`src/rtl/j_dsp_pkg.sv`:
```
// j_dsp_pkg: shared state encoding and gap counter width for the DSP run sequencer
package j_dsp_pkg;
    localparam int GAP_W = 4;
    typedef enum logic [2:0] {
        IDLE      = 3'd0,
        FETCH     = 3'd1,
        ISSUE     = 3'd2,
        GAP       = 3'd3,
        WAIT_DONE = 3'd4,
        STOPPED   = 3'd5
    } state_t;
endpackage

```
`src/rtl/j_dsp_gap_cnt.sv`:
```
// j_dsp_gap_cnt: loadable down-counter with zero flag for inter-fetch gaps
module j_dsp_gap_cnt
    import j_dsp_pkg::*;
(
    input  logic             clk,
    input  logic             reset,
    input  logic             load,
    input  logic             en,
    input  logic [GAP_W-1:0] load_val,
    output logic             zero
);
    logic [GAP_W-1:0] cnt;
    always_ff @(posedge clk) begin
        if (reset) cnt <= '0;
        else if (load) cnt <= load_val;
        else if (en && cnt != '0) cnt <= cnt - 1'b1;
    end
    assign zero = (cnt == '0);
endmodule

```
`src/rtl/j_dsp_run_seq.sv`:
```
// j_dsp_run_seq: run/single-step sequencer driving DSP instruction fetch and issue
module j_dsp_run_seq
    import j_dsp_pkg::*;
#(
    parameter int FETCH_GAP = 2
) (
    input  logic clk,
    input  logic reset,
    input  logic go,
    input  logic single_step,
    input  logic single_go,
    input  logic bus_hog,
    output logic ifetch_req,
    input  logic ifetch_ack,
    input  logic pipe_busy,
    output logic issue,
    input  logic exec_done,
    output logic single_stop
);
    localparam logic [GAP_W-1:0] GAP_LOAD = GAP_W'((FETCH_GAP > 0) ? FETCH_GAP - 1 : 0);
    localparam logic HAS_GAP = (FETCH_GAP > 0);
    state_t state, state_nxt;
    logic cnt_load, cnt_en, cnt_zero;
    j_dsp_gap_cnt u_gap_cnt (
        .clk     (clk),
        .reset   (reset),
        .load    (cnt_load),
        .en      (cnt_en),
        .load_val(GAP_LOAD),
        .zero    (cnt_zero)
    );
    always_ff @(posedge clk) begin
        if (reset) state <= IDLE;
        else state <= state_nxt;
    end
    always_comb begin
        state_nxt = state;
        cnt_load  = 1'b0;
        cnt_en    = 1'b0;
        case (state)
            IDLE:      state_nxt = go ? FETCH : IDLE;
            FETCH:     if (ifetch_ack) state_nxt = go ? ISSUE : IDLE;
            ISSUE: begin
                if (!go) state_nxt = IDLE;
                else if (!pipe_busy) begin
                    if (single_step) state_nxt = WAIT_DONE;
                    else if (!bus_hog && HAS_GAP) begin
                        state_nxt = GAP;
                        cnt_load  = 1'b1;
                    end else state_nxt = FETCH;
                end
            end
            GAP: begin
                if (!go) state_nxt = IDLE;
                else if (cnt_zero) state_nxt = FETCH;
                else cnt_en = 1'b1;
            end
            // go falling wins over a coincident exec_done
            WAIT_DONE: state_nxt = !go ? IDLE : (exec_done ? STOPPED : WAIT_DONE);
            STOPPED:   state_nxt = !go ? IDLE : ((!single_step || single_go) ? FETCH : STOPPED);
            default:   state_nxt = IDLE;
        endcase
    end
    assign ifetch_req  = (state == FETCH);
    assign issue       = (state == ISSUE) && go && !pipe_busy;
    assign single_stop = (state == STOPPED);
endmodule

```
`config.mk`:
```
export PLATFORM = asap7
export DESIGN_NAME = j_dsp_run_seq
export DESIGN_NICKNAME = d
export VERILOG_FILES = /design/src/rtl/j_dsp_pkg.sv /design/src/rtl/j_dsp_gap_cnt.sv /design/src/rtl/j_dsp_run_seq.sv
export SDC_FILE = /design/constraint.sdc
export NUM_CORES = 1
export LEC_CHECK = 0
export ABC_CLOCK_PERIOD_IN_PS = 240
export BUFFER_PORTS_ARGS = -buffer_cell BUFx2_ASAP7_75t_R
export CORE_ASPECT_RATIO = 0.8
export CORE_MARGIN = 1
export CORE_UTILIZATION = 30
export CORNER = BC
export DETAILED_ROUTE_END_ITERATION = 16
export GPL_ROUTABILITY_DRIVEN = 0
export PLACE_DENSITY_LB_ADDON = 0.3
export SYNTH_ARGS = -nofsm -noshare
export SYNTH_HDL_FRONTEND = slang
export SYNTH_HIERARCHICAL = 1
export SYNTH_MINIMUM_KEEP_SIZE = 0
export SYNTH_SLANG_ARGS = --single-unit
```
`constraint.sdc`:
```
# times in ps, capacitances in fF
create_clock -name clk -period 240 [get_ports clk]
set_input_delay 36 -clock clk [delete_from_list [all_inputs] [get_ports clk]]
set_output_delay 36 -clock clk [all_outputs]
set_load 2 [all_outputs]
```
Word-level counts from Yosys, hierarchy flattened
Cells that the tools add are included.
W data, S select, Z words.
{ "word_totals": {"in_bits": 9, "ramBits": 0, "wordCells": 48, "regBits": 7, "romBits": 0, "latch_bits": 0, "mem_count": 0, "out_inout_bits": 3} }
{ "classes": {"n_lt_le_gt_ge": 0, "mul": 0, "n_bitwise": 0, "n_reduce_logical": 12, "mux": 24, "n_eq_ne": 8, "n_addsub": 1, "n_shift": 0, "div": 0} }
{ "ops": {"columns": ["op", "n"], "rows": [
  ["$mux W3", 9],
  ["$pmux W3 S6", 1],
  ["$mux W1", 12],
  ["$eq A3 B2 Y1 const B", 2],
  ["$eq A3 B3 Y1 const B", 2],
  ["$ne A3 B3 Y1 const B", 2],
  ["$logic_not A4 Y1", 1],
  ["$mux W2", 2],
  ["$reduce_bool A4 Y1", 1],
  ["$sub A4 B1 Y4 const B", 1],
  ["$eq A3 B1 Y1 const B", 1],
  ["$logic_and A1 B1 Y1", 3],
  ["$logic_not A3 Y1", 1],
  ["$reduce_and A3 Y1", 1],
  ["$logic_not A1 Y1", 2],
  ["$ne A2 B1 Y1 const B", 1],
  ["$reduce_bool A2 Y1", 1],
  ["$reduce_or A2 Y1", 1],
  ["$logic_or A1 B1 Y1", 1]
]} }

Depth between registers and ports, before layout
Gate-level depths: netlist (run 1).
{ "depth": {"word_depth": 7, "mapped_depth": 6, "depth_no_buf": 6} }

Hierarchy
Netlist (run 1), hierarchy kept.
{ "by_module_without_submodules": {"columns": ["module", "cells_each", "n_inst", "area_per_inst_um2", "seq_area_each_um2"], "rows": [
  ["j_dsp_run_seq", 37, 1, 3.966, 0.875],
  ["j_dsp_gap_cnt", 26, 1, 3.397, 1.166]
]} }

Worst setup path after synthesis (run 1)
Ideal clock, no wire load.
{ "synth_timing": {"path_kind": "register to register", "startpoint": "reg state[1]", "endpoint": "reg u_gap_cnt.cnt[1]", "t_required_ps": 232.3, "arrival_ps": 177.3, "path_stages_with_launch": 7, "period_less_slack_ps": 185.0, "slack_ps": 55.0, "n_path_buf": 0, "path_cell_list": "DFFHQNx1 INVx2 AND4x2 AND3x1 INVx1 OA211x2 AO21x1"} }
{ "synth_between": {"elab_chain_len": 3} }
{ "synth_lines": {"columns": ["element", "line_no", "text"], "rows": [
  ["start, declared", "j_dsp_run_seq.sv:22", "state_t state, state_nxt;"],
  ["start signal, assigned", "j_dsp_run_seq.sv:34", "else state <= state_nxt;"],
  ["$eq A3 B2 Y1", "j_dsp_run_seq.sv:40", "case (state)"],
  ["$mux W1", "j_dsp_run_seq.sv:40", null],
  ["net cnt_load", "j_dsp_run_seq.sv:23", "logic cnt_load, cnt_en, cnt_zero;"],
  ["$reduce_or A2 Y1 (no source line)", null, null],
  ["end signal, assigned", "j_dsp_gap_cnt.sv:15", "else if (load) cnt <= load_val;"],
  ["end signal, assigned", "j_dsp_gap_cnt.sv:16", "else if (en && cnt != '0) cnt <= cnt - 1'b1;"],
  ["end, declared", "j_dsp_gap_cnt.sv:12", "logic [GAP_W-1:0] cnt;"]
]} }
The timed path passes the listed nets, and every way through them passes these cells.
A chain may end at the register's enable or synchronous reset.

Worst setup path after layout (run 1)
{ "layout_timing": {"startpoint": "reg state[1]", "endpoint": "out issue"} }
{ "layout_between": {"elab_chain_len": 3} }
{ "layout_lines": {"columns": ["element", "line_no", "text"], "rows": [
  ["$eq A3 B2 Y1", "j_dsp_run_seq.sv:65", "assign issue = (state == ISSUE) && go && !pipe_busy;"],
  ["$logic_and A1 B1 Y1 (2 in series)", "j_dsp_run_seq.sv:65", null],
  ["end, declared", "j_dsp_run_seq.sv:16", "output logic issue,"]
]} }
No other way between the ends.

==> results of run 1 <==
## flip-flops by register name (all words and copies together) (netlist names)
register and count:
state 3, u_gap_cnt/cnt 4
## final cells by class
class	instances	area share
multi-input cells	43	0.495
tie cells	4	0.0185
clock buffers	4	0.0308
flip-flops and latches	7	0.215
well taps	32	0.0985
inverters	11	0.0569
repair buffers	11	0.0846
## where the power goes
group	internal [W]	switching [W]
sequential	0.0000460	0.00000252
clock	0.0000220	0.0000176
combinational	0.0000118	0.00000985
total	0.0000798	0.0000299
## cell usage after synthesis
cell and n:
AND2x2 2, AND3x1 8, AND3x2 1, AND3x4 1, AND4x2 3, AND5x1 1
AO21x1 1, AO22x2 1, AO32x1 1, AOI21x1 2, DFFHQNx1 7, INVx1 9
INVx2 1, INVx4 1, NAND2x1 3, NOR2x1 2, OA211x2 5, OA21x2 5
OA31x2 2, OAI21x1 2, OR2x2 2, OR3x1 1, TIEHIx1 1, TIELOx1 1
## worst max-delay path, stage by stage (launching register included)
cell	delay (ps)
DFFHQNx1	51
INVx2	16
AND4x2	32
AND2x2	17
BUFx2	14
## cell usage in the layout, fill, tap and decap left out
cell	synthesis	layout
AO21x1	1	1
OAI21x1	2	2
OA31x2	2	2
OR2x2	2	2
AND4x2	3	3
AOI21x1	2	2
AND2x2	2	2
TIELOx1	1	3
OA21x2	5	5
AND5x1	1	1
OR3x1	1	1
DFFHQNx1	7	7
NOR2x1	2	2
TIEHIx1	1	1
BUFx2	0	15
NAND2x1	3	3
INVx2	1	1
AND3x2	1	1
AO22x2	1	1
AO32x1	1	1
OA211x2	5	5
AND3x1	8	8
INVx1	9	9
INVx4	1	1
AND3x4	1	1
## worst max path at each step
stage	endpoint	startpoint	cells after the start	slack, ps
final	issue	state[1]$_SDFFE_PP0P_	4	44
after global routing	issue	state[1]$_SDFFE_PP0P_	4	39
after global placement	u_gap_cnt/cnt[1]$_SDFFE_PP0P_	state[1]$_SDFFE_PP0P_	6	49
after detailed placement	u_gap_cnt/cnt[1]$_SDFFE_PP0P_	state[1]$_SDFFE_PP0P_	6	44
after CTS	issue	state[1]$_SDFFE_PP0P_	4	45
after floorplan	u_gap_cnt/cnt[1]$_SDFFE_PP0P_	state[1]$_SDFFE_PP0P_	6	55
## cells by family (layout without fill, tap and decap cells)
| group | Yosys count | after routing | synth area share |
|---|---|---|---|
| flops | 7 | 7 | 0.277 |
| simple gates | 24 | 24 | 0.319 |
| buf+inv | 11 | 26 | 0.0733 |
| compound gates | 19 | 19 | 0.319 |
| other cells | 2 | 4 | 0.0119 |
## per-layer routing
layer  track usage  up-vias  routed length, um
M1               -      254                  -
M2          0.0839      305                 56
M3          0.0557       29                 54
M4          0.0109        8                 11
M5          0.0246        0                  8
M6               0        0                  0
M7               0        -                  0
## per-stage QoR
step,total power [W],cell area (um2),util
floorplan,0.0000652,7.45,-
global placement,0.0000715,9.19,0.386
detailed placement,0.0000716,9.19,0.386
CTS,0.000110,9.48,0.398
global route,0.000112,9.48,0.398
finish,0.000110,9.48,0.398
==> out/summary.txt, run 1 <==
area of the mapped netlist - 7.36 um2
Final Hold Viols - 0
part of the cycle the worst path needs - 0.815
cts repair resizes - 0
Sink Count - 7
critical path required time - 204 ps
RSZ-0062 raised after global routing - false
P_leak - 5.59 nW
worst r2r path cells - 6
crit path DAT - 160 ps
hold_sp - reset
Hold Buf Count CTS - 0
CTS tree - done
Die Ht - 6.43 um
max cap viols - 0
Worst-Skew Late Latency - 28 ps
r2r startpoint - state[1]$_SDFFE_PP0P_
final net count - 90
IO Pins - 12
Initial Util - 0.309
vias per cell - 5.32
Synth Register Bits - 7
largest net degree at the start of global routing - 8
area grow syn2layout - 28.7%
slack of the critical path - 44.5 ps
ANT nets after route - 0
PwrDens - 11600 nW/um2
first-pass GRT wire length - 221 um
Slew Limit Fails - 0
Num CTS Buffers - 3
ranking of synthesized cells by area - DFFHQNx1 28%, AND3x1 9.5%, OA211x2 7.9%, OA21x2 6.9%, OA31x2 5.9%
worst vdd ir - 3230 uV
Avg Inst Size Synth - 0.117 um2
Crit Path Category - flop to primary output
Hold Slack - 29.2 ps
via count - 596
top cell type by total area after synthesis - DFFHQNx1
WL/cell - 1.17 um
clock-pin slew on the worst setup and hold paths - 11 ps
Crit. End Element - primary output
CTS root buffer - BUFx2
# DRC - 0
share of cells above drive strength 1 - 0.488
Clock Tree Buf Depth - 2
htree depth - 1
FP Rows - 16
worst hold stages - 3
Ys Warns - 33
die width - 7.54 um
CP startpoint kind - flop
Hold Path Class - input port to flop
clk_skew - 1.54 ps
gr usage total - 0.0352
antenna cells - 0
FILL cells - 125
die area - 48.5 um2
Core Region - 23.8 um2
PortBufs - 11
Reg2Reg Capture Point - u_gap_cnt/cnt[1]$_SDFFE_PP0P_
storage element area - 2.04 um2
outcome - complete, no violations
Multi-input gate area - 4.69 um2
Slew @ Worst Pin - 42.5 ps
share of the synthesized area in the top cell type - 0.277
Post-DP HPWL - 108 um
Setup TNS Final - 0 ps
Crit Path Max Fanout - 7
GRT overflow - 0
# setup viols final - 0
Initial DRT Pass Iterations - 2
Post-Layout Cell Count - 112
cells after synthesis - 63
worst reg-to-reg setup slack - 48 ps
Setup Buffers After CTS - 0
hold endpoint - state[0]$_SDFFE_PP0P_
Seq/Total Area, Yosys - 0.277
Tmin final - 196 ps
Yosys cell types - 24
Iter 0 DRT Violations - 11
fmax - 5.11 GHz
WL final - 131 um
worst slack at placement - 44.4 ps
placed cell count - 108
vias in the first global route - 556
Max transition margin - 0.867
(Power assumes the default switching activity.)
==> run 2, diff against run 1 <==
- ABC_CLOCK_PERIOD_IN_PS: 240 -> 180
- clock period: 240 -> 180 ps (I/O delays scaled with it)
==> out/summary.txt, run 2 (synthesized netlist as in run 1, its figures left out) <==
outcome - complete, no violations
critical path required time - 153 ps
CTS tree - done
Max stage delay on crit path - 46 ps
share of power burned in registers - 0.345
Post-Layout Inst Area - 10.8 um2
commonest non-fill, non-tap cell in the layout - BUFx2
worst vdd ir - 7700 uV
fmax - 5.86 GHz
Setup TNS Final - 0 ps
Initial DRT Pass Iterations - 3
area grow syn2layout - 46.3%
dpl cell area - 10.1 um2
Crit Path Max Fanout - 4
slowest CP cell - DFFHQNx2
slack of the critical path - 9.26 ps
clk_skew - 1.71 ps
Reg2Reg Capture Point - u_gap_cnt/cnt[2]$_SDFFE_PP0P_
Iter 0 DRT Violations - 12
register with the most flip-flops - u_gap_cnt/cnt
largest net degree at the start of global routing - 7
max cap viols - 0
RSZ-0062 raised after global routing - false
hold_sp - reset
Initial Util - 0.309
gr usage total - 0.0394
r2r startpoint - u_gap_cnt/cnt[3]$_SDFFE_PP0P_
part of the cycle the worst path needs - 0.949
CP startpoint kind - flop
share of cells above drive strength 1 - 0.596
power share of the clock group - 0.461
die area - 48.5 um2
PwrDens - 17100 nW/um2
crit path DAT - 144 ps
Slew Limit Fails - 0
P_leak - 7.20 nW
critical path's top delay family - simple AND/OR/NAND/NOR gates
Hold Path Class - input port to flop
Hold Buf Count CTS - 0
antenna cells - 0
worst reg-to-reg setup slack - 11 ps
Worst-Skew Late Latency - 28 ps
die width - 7.54 um
FP Rows - 16
first-pass GRT wire length - 240 um
Psw - 0.0000439 W
Max transition margin - 0.912
post-layout util - 0.453
clock-pin slew on the worst setup and hold paths - 12 ps
# setup viols final - 0
Tmin final - 171 ps
Slew @ Worst Pin - 28.0 ps
IO Pins - 12
GRT overflow - 0
Die Ht - 6.43 um
Cell Int Power - 0.000141 W
Logic pwr share - 0.194
hold endpoint - state[0]$_SDFFE_PP0P_
Largest register FFs - 4
PortBufs - 11
Buf/Inv on CP - 2
Crit Path Category - flop to primary output
via count - 612
final net count - 99
worst r2r path cells - 6
# DRC - 0
htree depth - 1
CTS root buffer - BUFx2
worst slack at placement - 6.07 ps
switch share - 0.238
Post-DP HPWL - 119 um
Clock Tree Buf Depth - 2
storage element area - 2.07 um2
Final Hold Viols - 0
Crit. End Element - primary output
WL final - 137 um
most frequent cells in the layout - 14 x BUFx2, 9 x BUFx3, 8 x INVx1
Sink Count - 7
Core Region - 23.8 um2
worst hold stages - 3
WL/cell - 1.13 um
ANT nets after route - 0
Hold Slack - 21.4 ps
Multi-input gate area - 4.99 um2
vias in the first global route - 588
Num CTS Buffers - 3
CP Cell Sequence - INVx3 > AND4x2 > AND2x2 > BUFx2
vias per cell - 5.06
FILL cells - 129
biggest regs - u_gap_cnt/cnt (4), state (3)
## run 2: cell count changes in the layout (fill, tap and decap cells not counted), sizes merged
cell,delta
BUF,+9
## run 2: power groups by stage
| stage | Sequential, W | Combinational [W] | Clock [W] |
|---|---|---|---|
| after floorplan | 0.0000663 | 0.0000215 | 0 |
| after global placement | 0.0000657 | 0.0000337 | 0 |
| after detailed placement | 0.0000657 | 0.0000337 | 0 |
| after CTS | 0.0000638 | 0.0000360 | 0.0000853 |
| after global routing | 0.0000639 | 0.0000374 | 0.0000886 |
| final | 0.0000638 | 0.0000358 | 0.0000851 |
## run 2: cell type report
class,count,area share
multi-input cells,43,0.463
flip-flops and latches,7,0.192
repair buffers,20,0.147
well taps,32,0.0866
inverters,11,0.0528
clock buffers,4,0.0419
tie cells,4,0.0162
## run 2: timing repair
action / in CTS / in global routing
gates resized for setup: 2 / 0
setup buffers: 3 / 0
endpoints found under the setup margin: 1 / 0
## run 2: worst max path at each step
stage	from	endpoint	slack [ps]	cells past startpoint
finish	state[1]$_SDFFE_PP0P_	issue	9	4
global route	state[1]$_SDFFE_PP0P_	issue	5	4
CTS	state[1]$_SDFFE_PP0P_	issue	9	4
detailed placement	u_gap_cnt/cnt[3]$_SDFFE_PP0P_	u_gap_cnt/cnt[2]$_SDFFE_PP0P_	6	6
global placement	u_gap_cnt/cnt[3]$_SDFFE_PP0P_	u_gap_cnt/cnt[2]$_SDFFE_PP0P_	8	6
floorplan	u_gap_cnt/cnt[2]$_SDFFE_PP0P_	u_gap_cnt/cnt[2]$_SDFFE_PP0P_	-0.3	6
## run 2: metrics by stage
step	total power (W)	instances
after floorplan	0.0000878	65
after global placement	0.0000994	115
after detailed placement	0.0000994	115
after CTS	0.000185	121
after global routing	0.000190	121
final	0.000185	121
## run 2: per-layer routing
metal,wire length [um],part of all wire,up-vias,GRT usage
M7,0,0,-,0
M6,0,0,0,0
M5,9,0.066,0,0.0264
M4,13,0.095,8,0.0176
M3,49,0.36,31,0.0557
M2,65,0.47,301,0.0977
M1,-,-,272,-
## run 2: worst reg2reg max path: stages, from the launching register on
cell and delay (ps):
DFFHQNx1 41, AND4x2 21, INVx2 7, AND5x2 32, AND3x4 23, AND3x1 20
OA31x2 19
